$ cat src/rtl/axis_selector_sequencer_if.sv
// Bus bundle between the routing sequencer and its configuration/consumer side.
// Scalar clock and reset stay outside the bundle.
//
// Handshake semantics: there is no backpressure on this bus. cfg_commit is a
// single-cycle strobe that is always accepted. sel_gate acts as the "valid"
// for the routed data: consumers must treat data as valid only while
// sel_gate=1. slot_start marks the first cycle a new axis_selector word is
// presented. Every output of the sequencer is driven from a register.
interface axis_selector_sequencer_if #(
  parameter int NUM_SLOTS   = 4,
  parameter int DWELL_WIDTH = 32
);
  localparam int IW = $clog2(NUM_SLOTS);
  localparam int NW = IW + 1;

  // configuration side
  logic [NUM_SLOTS*32-1:0] cfg_slots;
  logic [NW-1:0]           cfg_num_slots;
  logic [DWELL_WIDTH-1:0]  cfg_dwell;
  logic                    cfg_commit;
  logic                    enable;

  // routing / status side
  logic [31:0]             axis_selector;
  logic                    sel_gate;
  logic [IW-1:0]           slot_index;
  logic                    slot_start;
  logic                    running;
  logic                    cfg_pending;
  logic [1:0]              dbg_state;

  // controller / testbench view
  modport master (
    output cfg_slots, cfg_num_slots, cfg_dwell, cfg_commit, enable,
    input  axis_selector, sel_gate, slot_index, slot_start, running,
           cfg_pending, dbg_state
  );

  // sequencer view
  modport slave (
    input  cfg_slots, cfg_num_slots, cfg_dwell, cfg_commit, enable,
    output axis_selector, sel_gate, slot_index, slot_start, running,
           cfg_pending, dbg_state
  );
endinterface

$ cat src/rtl/axis_selector_sequencer.sv
// axis_selector_sequencer: steps round-robin through committed routing words
// for the 6-output AXIS selector, holding each for a programmable dwell and
// gating the data low while the selector's input register refills after a
// route change. Configuration is double-buffered (shadow -> active) and the
// active set only changes on an IDLE exit or a slot boundary.
module axis_selector_sequencer #(
  parameter int NUM_SLOTS     = 4,
  parameter int DWELL_WIDTH   = 32,
  parameter int SETTLE_CYCLES = 2
) (
  input logic                      a_clk,
  input logic                      reset,
  axis_selector_sequencer_if.slave bus
);

  localparam int IW = $clog2(NUM_SLOTS);
  localparam int NW = IW + 1;
  localparam int SW = $clog2(SETTLE_CYCLES + 1);

  typedef enum logic [1:0] {
    ST_IDLE   = 2'd0,
    ST_SETTLE = 2'd1,
    ST_DWELL  = 2'd2
  } state_t;

  // shadow set, written by cfg_commit (raw values)
  logic [31:0]            r_sh_slots [NUM_SLOTS];
  logic [NW-1:0]          r_sh_num;
  logic [DWELL_WIDTH-1:0] r_sh_dwell;

  // active set, sanitised copy of shadow
  logic [31:0]            r_act_slots [NUM_SLOTS];
  logic [NW-1:0]          r_act_num;
  logic [DWELL_WIDTH-1:0] r_act_dwell;
  logic                   r_pending;

  // sequencer state and registered outputs
  state_t                 r_state;
  logic [DWELL_WIDTH-1:0] r_dwell_cnt;
  logic [SW-1:0]          r_settle_cnt;
  logic [IW-1:0]          r_idx;
  logic [31:0]            r_axis_sel;
  logic                   r_gate;
  logic                   r_slot_start;
  logic                   r_running;

  logic                   w_dwell_last;
  logic                   w_boundary;
  logic                   w_apply;
  logic                   w_idx_last;
  logic [IW-1:0]          w_next_idx;
  logic [31:0]            w_next_word;
  logic [NW-1:0]          w_san_num;
  logic [DWELL_WIDTH-1:0] w_san_dwell;

  // Boundary detection, next slot selection and shadow sanitising.
  // The dwell counter only counts up to dwell-1, so the maximum dwell value
  // never needs a wider counter.
  always_comb begin
    w_dwell_last = (r_state == ST_DWELL) &&
                   (r_dwell_cnt == r_act_dwell - DWELL_WIDTH'(1));
    w_boundary   = bus.enable && ((r_state == ST_IDLE) || w_dwell_last);
    w_apply      = w_boundary && r_pending;
    w_idx_last   = ({1'b0, r_idx} == r_act_num - NW'(1));

    w_next_idx = '0;
    if ((r_state == ST_DWELL) && !r_pending && !w_idx_last) begin
      w_next_idx = r_idx + IW'(1);
    end
    // a pending set restarts at its own slot 0
    w_next_word = r_pending ? r_sh_slots[0] : r_act_slots[w_next_idx];

    w_san_num = r_sh_num;
    if (r_sh_num == '0) begin
      w_san_num = NW'(1);
    end else if (r_sh_num > NW'(NUM_SLOTS)) begin
      w_san_num = NW'(NUM_SLOTS);
    end
    w_san_dwell = (r_sh_dwell == '0) ? DWELL_WIDTH'(1) : r_sh_dwell;
  end

  // Shadow capture on commit, shadow->active copy on a boundary event.
  // A commit in the same cycle as a boundary lands in shadow only and keeps
  // pending set, so it is applied at the following boundary.
  always_ff @(posedge a_clk) begin
    if (reset) begin
      for (int k = 0; k < NUM_SLOTS; k++) begin
        r_sh_slots[k]  <= '0;
        r_act_slots[k] <= '0;
      end
      r_sh_num    <= NW'(1);
      r_sh_dwell  <= DWELL_WIDTH'(1);
      r_act_num   <= NW'(1);
      r_act_dwell <= DWELL_WIDTH'(1);
      r_pending   <= 1'b0;
    end else begin
      if (bus.cfg_commit) begin
        for (int k = 0; k < NUM_SLOTS; k++) begin
          r_sh_slots[k] <= bus.cfg_slots[32*k +: 32];
        end
        r_sh_num   <= bus.cfg_num_slots;
        r_sh_dwell <= bus.cfg_dwell;
      end
      if (w_apply) begin
        for (int k = 0; k < NUM_SLOTS; k++) begin
          r_act_slots[k] <= r_sh_slots[k];
        end
        r_act_num   <= w_san_num;
        r_act_dwell <= w_san_dwell;
      end
      if (bus.cfg_commit) begin
        r_pending <= 1'b1;
      end else if (w_apply) begin
        r_pending <= 1'b0;
      end
    end
  end

  // Sequencer FSM: IDLE -> SETTLE (gate low) -> DWELL (gate high), looping
  // through slots; an unchanged word skips SETTLE. enable low forces IDLE.
  always_ff @(posedge a_clk) begin
    if (reset) begin
      r_state      <= ST_IDLE;
      r_dwell_cnt  <= '0;
      r_settle_cnt <= '0;
      r_idx        <= '0;
      r_axis_sel   <= '0;
      r_gate       <= 1'b0;
      r_slot_start <= 1'b0;
      r_running    <= 1'b0;
    end else begin
      r_slot_start <= 1'b0;
      if (!bus.enable) begin
        r_state      <= ST_IDLE;
        r_gate       <= 1'b0;
        r_running    <= 1'b0;
        r_idx        <= '0;
        r_dwell_cnt  <= '0;
        r_settle_cnt <= '0;
      end else begin
        case (r_state)
          ST_IDLE: begin
            r_axis_sel   <= w_next_word;
            r_idx        <= w_next_idx;
            r_slot_start <= 1'b1;
            r_running    <= 1'b1;
            r_gate       <= 1'b0;
            r_settle_cnt <= '0;
            r_state      <= ST_SETTLE;
          end
          ST_SETTLE: begin
            if (r_settle_cnt == SW'(SETTLE_CYCLES - 1)) begin
              r_state     <= ST_DWELL;
              r_gate      <= 1'b1;
              r_dwell_cnt <= '0;
            end else begin
              r_settle_cnt <= r_settle_cnt + SW'(1);
            end
          end
          ST_DWELL: begin
            if (w_dwell_last) begin
              r_idx        <= w_next_idx;
              r_axis_sel   <= w_next_word;
              r_slot_start <= 1'b1;
              r_dwell_cnt  <= '0;
              if (w_next_word == r_axis_sel) begin
                // same route: the selector register needs no refill
                r_gate <= 1'b1;
              end else begin
                r_gate       <= 1'b0;
                r_settle_cnt <= '0;
                r_state      <= ST_SETTLE;
              end
            end else begin
              r_dwell_cnt <= r_dwell_cnt + DWELL_WIDTH'(1);
            end
          end
          default: begin
            r_state   <= ST_IDLE;
            r_gate    <= 1'b0;
            r_running <= 1'b0;
          end
        endcase
      end
    end
  end

  assign bus.axis_selector = r_axis_sel;
  assign bus.sel_gate      = r_gate;
  assign bus.slot_index    = r_idx;
  assign bus.slot_start    = r_slot_start;
  assign bus.running       = r_running;
  assign bus.cfg_pending   = r_pending;
  assign bus.dbg_state     = r_state;

endmodule

$ cat src/flat_wrapper.sv
// flat-port wrapper written by rule: the top's interface ports become plain ports
module axis_selector_sequencer_flat 
#(
  parameter int NUM_SLOTS     = 4,
  parameter int DWELL_WIDTH   = 32,
  parameter int SETTLE_CYCLES = 2
)
  (a_clk, reset, bus_cfg_slots, bus_cfg_num_slots, bus_cfg_dwell, bus_cfg_commit, bus_enable, bus_axis_selector, bus_sel_gate, bus_slot_index, bus_slot_start, bus_running, bus_cfg_pending, bus_dbg_state);
  axis_selector_sequencer_if #(.NUM_SLOTS(NUM_SLOTS), .DWELL_WIDTH(DWELL_WIDTH)) bus_i ();
  input logic a_clk;
  input logic reset;
  input wire logic [$bits(bus_i.cfg_slots)-1:0] bus_cfg_slots;
  input wire logic [$bits(bus_i.cfg_num_slots)-1:0] bus_cfg_num_slots;
  input wire logic [$bits(bus_i.cfg_dwell)-1:0] bus_cfg_dwell;
  input wire logic [$bits(bus_i.cfg_commit)-1:0] bus_cfg_commit;
  input wire logic [$bits(bus_i.enable)-1:0] bus_enable;
  output wire logic [$bits(bus_i.axis_selector)-1:0] bus_axis_selector;
  output wire logic [$bits(bus_i.sel_gate)-1:0] bus_sel_gate;
  output wire logic [$bits(bus_i.slot_index)-1:0] bus_slot_index;
  output wire logic [$bits(bus_i.slot_start)-1:0] bus_slot_start;
  output wire logic [$bits(bus_i.running)-1:0] bus_running;
  output wire logic [$bits(bus_i.cfg_pending)-1:0] bus_cfg_pending;
  output wire logic [$bits(bus_i.dbg_state)-1:0] bus_dbg_state;
  assign bus_i.cfg_slots = bus_cfg_slots;
  assign bus_i.cfg_num_slots = bus_cfg_num_slots;
  assign bus_i.cfg_dwell = bus_cfg_dwell;
  assign bus_i.cfg_commit = bus_cfg_commit;
  assign bus_i.enable = bus_enable;
  assign bus_axis_selector = bus_i.axis_selector;
  assign bus_sel_gate = bus_i.sel_gate;
  assign bus_slot_index = bus_i.slot_index;
  assign bus_slot_start = bus_i.slot_start;
  assign bus_running = bus_i.running;
  assign bus_cfg_pending = bus_i.cfg_pending;
  assign bus_dbg_state = bus_i.dbg_state;
  axis_selector_sequencer #(.NUM_SLOTS(NUM_SLOTS), .DWELL_WIDTH(DWELL_WIDTH), .SETTLE_CYCLES(SETTLE_CYCLES)) u_core (.a_clk(a_clk), .reset(reset), .bus(bus_i));
endmodule
$ cat config.mk
export PLATFORM = ihp-sg13g2
export DESIGN_NAME = axis_selector_sequencer_flat
export DESIGN_NICKNAME = d
export VERILOG_FILES = /design/src/rtl/axis_selector_sequencer_if.sv /design/src/rtl/axis_selector_sequencer.sv /design/src/flat_wrapper.sv
export SDC_FILE = /design/constraint.sdc
export NUM_CORES = 1
export LEC_CHECK = 0
export BUFFER_PORTS_ARGS = -buffer_cell sg13g2_buf_2
export CORE_UTILIZATION = 42
export DETAILED_ROUTE_END_ITERATION = 8
export PLACE_DENSITY = 0.68
export SETUP_SLACK_MARGIN = 0.05
export SYNTH_ARGS = -nofsm -noshare
export SYNTH_HDL_FRONTEND = slang
export SYNTH_SLANG_ARGS = --single-unit
export TNS_END_PERCENT = 20
$ cat constraint.sdc
create_clock -name a_clk -period 5.5 [get_ports a_clk]
set_clock_uncertainty 0.1 [all_clocks]
set_input_delay 1.1 -clock a_clk [delete_from_list [all_inputs] [get_ports a_clk]]
set_output_delay 1.1 -clock a_clk [all_outputs]
set_load 0.05 [all_outputs]
==> results.md, run 1 <==
* Syn_area_per_cell at 16.07 um2
* Resize count post-CTS at 0
* Fin nets at 3,252
* Leading area contributor after synthesis: dfrbpq_1
* Startpoint types: flip-flop
* Max-cap violation count at 0
* Std-Cell Rows at 80
* Final Hold Viols at 0
* TritonCTS clock tree: done
* Crit-path leading delay family: simple AND/OR/NAND/NOR gates
* Crit-path max cell delay at 510 ps
* Cts bufs inserted at roughly 60
* WL Metal3 at 40.61 mm
* Initial antenna violation count at 0
* Final setup fails at 0
* Synth top area cells: dfrbpq_1 50%, nand2_1 10%, a21oi_1 8.8%
* Slew Limit Fails at 0
* Clock tree root driver cell: buf_16
* Initial Util at 0.4250
* Metal2 Use GR at 0.2338
* P_leak at 3.099 uW
* Post-route ant nets at 0
* Gr busiest metal: Metal2
* Pins over their fanout limit at 0
* Top_reg_cell synth: dfrbpq_1
* Finished Cell Area at ~46,000 um2
* Hpwl dp at 73.36 mm
* Layout Utilization at 0.4978
* Register bit total from synthesis at 400
* Worst-Margin Slew at 538.7 ps
* Vias in the first global route at 18,670
* Netlist Area Pre-Place at 39,170 um2
* Metal3 usage at 0.1628
* Gpl congestion at 0.5528
* CTS Hold Bufs at 0
* Syn. warnings at 1
* Slowest cell on the critical path: nand4_1
* Hold path start: u_core.r_sh_slots[1][3]
* Fillers at 5,357
* Clk buf depth at 3
* Min Hold Slack at roughly 190 ps
* Worst-Skew Late Latency at 300 ps
* Largest net degree at the start of global routing at 9
* Crit path buffers/inverters at 6
* Wire per inst at 28.81 um
* Pre-antenna DRT Iters at 5
* Synthesized netlist cell count at 2,437
* PortBufs at 206
* Worst setup margin at 1656 ps
* Antenna Cells at 0
* Postcts setup bufs at 0
* # DRC at 0
* Clk pin slew, worst setup/hold paths at 20 ps
* Tap Count at 0
* Total negative slack at 0 ps
* HP Class: reg -> reg
* Routed wire length at just under 90 mm
* Die Wd at between 300 and 400 um
* Yosys cell types at 38
* Layout Area Growth over Synthesis at 17.13%
* RSZ-0062 raised after global routing: no
* Commonest non-fill, non-tap cell in the layout: nand2_1
* Num Clock Sinks at 400
* Die ar. at 115,900 um2
* DRT iter0 DRCs at 1,154
* Worst Setup End Kind: flip-flop
* Cell breakdown of the critical path: nor4_2, nand4_1, nor2_1, and4_1, mux2_1, a221oi_1, nand4_1, a21oi_2, buf_2, buf_2, buf_1, buf_1, buf_1, buf_1, nand2_1, a21oi_1
* Grt ovf at 0
* Place WS at 1708 ps
* Worst Path Class, Setup: reg -> reg
* Pwr Density at 154.6 nW/um2
* Share of layout cells above drive strength 1 at 0.09323
* DP Area at 42,930 um2
* Hold endpoint: u_core.r_act_slots[1][3]
* Slew HR at 0.7852
* R2R depth at 16
* Area share of the largest cell type after synthesis at 0.5002
* Core Footprint at 92,170 um2
* IO Pins at 207
* CP required at 5560 ps
* Routed wl Metal4 at 3.488 mm
* Metal4 Use GR at 0.003940
* Critical path fanouts, max at 8
* Minimum clock period at ~3800 ps
* Peak VDD IR at 4122 uV
* GRT Total Usage at 0.09846
* Most frequent CP cell: buf_1
* Sequential cell area fraction in the yosys report at 0.5002
* R2r startpoint: u_core.r_act_dwell[0]
* Die height at 340.4 um
* CP arrival at 3900 ps
* First-pass GRT wire length at 133.3 mm
* Tcrit/Tclk final at 0.6990
* Most frequent cells in the layout: 546 x nand2_1, 400 x dfrbpq_1, 400 x tiehi, 379 x a21oi_1, 219 x buf_1
* R2r setup slk at 1660 ps
* Outcome: complete, no violations
* Crit Reg-Reg Endpoint: u_core.r_act_slots[1][15]
* Hold Path Depth at 2
* Fmax at roughly 260 MHz
* H-Tree Depth at 3
* WL Metal2 at 44.70 mm
* Vias per cell at 5.870
* Via count at 18,130
-- logic make-up after synthesis --
logic type                share of synthesized area
DFF                                          0.5002
xor gates and xnor gates                    0.03076
and+or+nand+nor                              0.2393
AOI/OAI and AO/OA                            0.1212
buffers and inverters                       0.07165
other                                     0.0001853
muxes                                       0.03673
-- metal layers --
layer | vias to the layer above | part of all wire
Metal4 | 24 | 0.039
Metal3 | 512 | 0.46
Metal2 | 8226 | 0.50
Metal5 | - | 0.0022
Metal1 | 9371 | -
-- stage by stage --
| step | total power (uW) | instances |
|---|---|---|
| after global placement | 4506 | 3024 |
| after CTS | 7108 | 3089 |
| after floorplan | 4390 | 2836 |
| after detailed placement | 4514 | 3024 |
| final | 7093 | 3089 |
| after global routing | 7269 | 3089 |
-- sequential cells by signal (all words and copies together) (netlist names) --
name and cells:
u_core.r_act_slots 128, u_core.r_sh_slots 128, u_core.bus.axis_selector 32, u_core.r_act_dwell 32, u_core.r_dwell_cnt 32, u_core.r_sh_dwell 32, u_core.r_act_num 3, u_core.r_sh_num 3
u_core.bus.dbg_state 2, u_core.bus.slot_index 2, u_core.r_settle_cnt 2, u_core.bus.cfg_pending 1, u_core.bus.running 1, u_core.bus.sel_gate 1, u_core.bus.slot_start 1
-- Yosys cell counts (all sizes together) (21+ instances only) --
cell,n
o21ai,53
nand4,21
nand2,547
nand3,53
xor2,29
inv,36
and2,28
xnor2,54
a221oi,25
nand2b,209
a21oi,382
dfrbpq,400
nor2b,28
nor3,44
nor2,96
mux2,52
nor4,33
buf,239
a21o,22
-- worst register-to-register path, delay by kind of cell, from the launching register on --
kind / cells / stage delay, ps
AND/OR/NAND/NOR: 6 / 1760
buffers and inverters: 6 / 950
AO/OA/AOI/OAI: 3 / 500
flip-flops: 1 / 220
multiplexers: 1 / 170
-- worst max path at each step --
stage	start	endpoint	slack (ps)	depth (start not counted)
floorplan	u_core.bus.dbg_state[1]	u_core.r_settle_cnt[1]	3140	15
global placement	u_core.r_act_dwell[0]	u_core.r_act_slots[1][2]	1850	16
detailed placement	u_core.r_act_dwell[0]	u_core.r_act_slots[1][6]	1710	16
CTS	u_core.r_act_dwell[0]	u_core.r_act_slots[1][2]	1670	16
global route	u_core.r_act_dwell[0]	u_core.r_act_slots[1][2]	1300	16
finish	u_core.r_act_dwell[0]	u_core.r_act_slots[1][15]	1660	16
-- final cells by class --
type / count / area, um2 / area share
clock buffers: 65 / 2948 / 0.06426
inverters: 36 / 196.0 / 0.004271
multi-input cells: 1761 / 16760 / 0.3654
flip-flops and latches: 400 / 19600 / 0.4271
tie cells: 400 / 2903 / 0.06327
repair buffers: 427 / 3476 / 0.07577
-- power by group --
| group | internal (uW) | switching, uW |
|---|---|---|
| logic | 153 | 232 |
| clock network | 1720 | 884 |
| registers | 4050 | 60.6 |
| total | 5910 | 1180 |
(Power assumes the default switching activity.)
==> run 2: changes to the inputs <==
==> constraint.sdc (replaced) <==
create_clock -name a_clk -period 3.85 [get_ports a_clk]
set_clock_uncertainty 0.1 [all_clocks]
set_input_delay 0.77 -clock a_clk [delete_from_list [all_inputs] [get_ports a_clk]]
set_output_delay 0.77 -clock a_clk [all_outputs]
set_load 0.05 [all_outputs]
==> results.md, run 2 (synthesis results as in run 1) <==
* Outcome: complete, no violations (unchanged)
* Critical path fanouts, max at 8 (unchanged)
* Std-Cell Rows at 80 (unchanged)
* Pins over their fanout limit at 0 (unchanged)
* Initial antenna violation count at 0 (unchanged)
* Worst Path Class, Setup: reg -> reg (unchanged)
* HP Class: reg -> reg (unchanged)
* Largest net degree at the start of global routing at 9 (unchanged)
* Wire per inst at 29.07 um (was 28.81 um)
* Peak VDD IR at 6934 uV (was 4122 uV)
* Die height at 340.4 um (unchanged)
* Most frequent CP cell: buf_1 (unchanged)
* Fin nets at 3,265 (was 3,252)
* Total negative slack at 0 ps (unchanged)
* Clk pin slew, worst setup/hold paths at 30 ps (was 20 ps)
* Die Wd at 340.4 um (unchanged)
* # DRC at 0 (unchanged)
* Tcrit/Tclk final at 0.8561 (was 0.6990)
* Cts bufs inserted at 59 (unchanged)
* Slew Limit Fails at 0 (unchanged)
* Resize count post-CTS at 0 (unchanged)
* Startpoint types: flip-flop (unchanged)
* Gpl congestion at 0.5522 (was 0.5528)
* PortBufs at 206 (unchanged)
* Tap Count at 0 (unchanged)
* R2r setup slk at 550 ps (was 1660 ps)
* Post-route ant nets at 0 (unchanged)
* Max-cap violation count at 0 (unchanged)
* RSZ-0062 raised after global routing: no (unchanged)
* CTS Hold Bufs at 0 (unchanged)
* Vias per cell at 5.861 (was 5.870)
* Die ar. at 115,900 um2 (unchanged)
* Postcts setup bufs at 0 (unchanged)
* Routed wire length at 90.18 mm (was 88.99 mm)
* Commonest non-fill, non-tap cell in the layout: nand2_1 (unchanged)
* Initial Util at 0.4250 (unchanged)
* Antenna Cells at 0 (unchanged)
* Worst Setup End Kind: flip-flop (unchanged)
* DRT iter0 DRCs at 1,096 (was 1,154)
* Top Registers: u_core.r_act_slots: 128 flops, u_core.r_sh_slots: 128 flops (unchanged)
* GRT Total Usage at 0.1000 (was 0.09846)
* Fillers at 5,329 (was 5,357)
* TritonCTS clock tree: done (unchanged)
* Finished Cell Area at 46,030 um2 (was 45,880 um2)
* Fmax at 303.4 MHz (was 260.1 MHz)
* Hpwl dp at 73.69 mm (was 73.36 mm)
* Minimum clock period at 3296 ps (was 3844 ps)
* Cell breakdown of the critical path: nor4_2, nand4_1, buf_1, nor4_2, xnor2_1, nand3b_1, a221oi_1, nand4_1, a21oi_2, buf_2, buf_1, buf_1, nand2_1, a21oi_1 (was nor4_2, nand4_1, nor2_1, and4_1, mux2_1, a221oi_1, nand4_1, a21oi_2, buf_2, buf_2, buf_1, buf_1, buf_1, buf_1, nand2_1, a21oi_1)
* Grt ovf at 0 (unchanged)
* Seq. cell area at 19,600 um2 (unchanged)
* Num Clock Sinks at 400 (unchanged)
* Multi-input logic area at 16,760 um2 (unchanged)
* Share of layout cells above drive strength 1 at 0.09639 (was 0.09323)
* Worst-Skew Late Latency at 290 ps (was 300 ps)
* Slowest cell on the critical path: nand4_1 (unchanged)
* Final setup fails at 0 (unchanged)
* DP Area at 43,080 um2 (was 42,930 um2)
* P_leak at 3.087 uW (was 3.099 uW)
* CP required at 3910 ps (was 5560 ps)
* Via count at 18,180 (was 18,130)
* Clock tree root driver cell: buf_16 (unchanged)
* First-pass GRT wire length at 135.1 mm (was 133.3 mm)
* Most frequent cells in the layout: 546 x nand2_1, 400 x dfrbpq_1, 400 x tiehi, 379 x a21oi_1, 221 x buf_1 (was 546 x nand2_1, 400 x dfrbpq_1, 400 x tiehi, 379 x a21oi_1, 219 x buf_1)
* Slew HR at 0.7973 (was 0.7852)
* Pwr Density at 220.1 nW/um2 (was 154.6 nW/um2)
* Pre-antenna DRT Iters at 5 (unchanged)
* Vias in the first global route at 18,730 (was 18,670)
* DP Cell Count at 3,037 (was 3,024)
* Final Hold Viols at 0 (unchanged)
* Core Footprint at 92,170 um2 (unchanged)
* H-Tree Depth at 3 (unchanged)
* Worst-Margin Slew at 508.1 ps (was 538.7 ps)
* Post-Layout Cell Count at 3,102 (was 3,089)
* Crit-path max cell delay at 370 ps (was 510 ps)
* Layout Area Growth over Synthesis at 17.51% (was 17.13%)
* IO Pins at 207 (unchanged)
* Power, Total at 10,130 uW (was 7093 uW)
* Clk buf depth at 3 (unchanged)
* CP arrival at 3350 ps (was 3900 ps)
==> run 2: cell count changes in the layout (fill, tap and decap cells not counted), sizes merged <==
cell / before / now
buf: 492 / 505
==> run 2: worst paths after layout <==
path,start,to,depth (start not counted)
max reg2reg,u_core.r_act_dwell[0],u_core.r_act_dwell[29],14
max,u_core.r_act_dwell[0],u_core.r_act_dwell[29],14
min reg2reg,u_core.r_sh_slots[2][12],u_core.r_act_slots[2][12],2
min,u_core.r_sh_slots[2][12],u_core.r_act_slots[2][12],2
==> run 2: per-layer routing <==
| metal | vias up | routed length [um] | global-route usage |
|---|---|---|---|
| Metal2 | 8230 | 45450 | 0.2375 |
| Metal4 | 30 | 3845 | 0.004962 |
| Metal1 | 9394 | - | - |
| Metal5 | - | 493 | 0.001265 |
| Metal3 | 527 | 40390 | 0.1634 |
==> run 2: power by group <==
part	switching [uW]	total [uW]	internal, uW
sequential	91.0	5870	5780
combinational	330	552	222
clock	1260	3710	2450
total	1680	10100	8450
==> run 2: layout make-up <==
cell class              count  share of cell area
flip-flops and latches    400              0.4257
multi-input cells        1761              0.3642
repair buffers            440             0.07875
clock buffers              65             0.06405
tie cells                 400             0.06307
inverters                  36            0.004257
==> run 2: through the flow <==
step | setup slack [ps] | hold slack (ps) | util
final | 553.9 | 193.2 | 0.4994
after global routing | 282.0 | 210.4 | 0.4994
after CTS | 578.2 | 194.3 | 0.4994
after detailed placement | 572.9 | 189.4 | 0.4674
after global placement | 670.8 | 184.6 | 0.4674
after floorplan | 1488 | 170.5 | -
==> run 2: worst max-delay path: cells and delay by family, from the launching register on <==
kind	cells	cell delay [ps]
simple gates	6	1310
buf+inv	4	770
compound gates	3	620
flops	1	220
xor+xnor	1	130
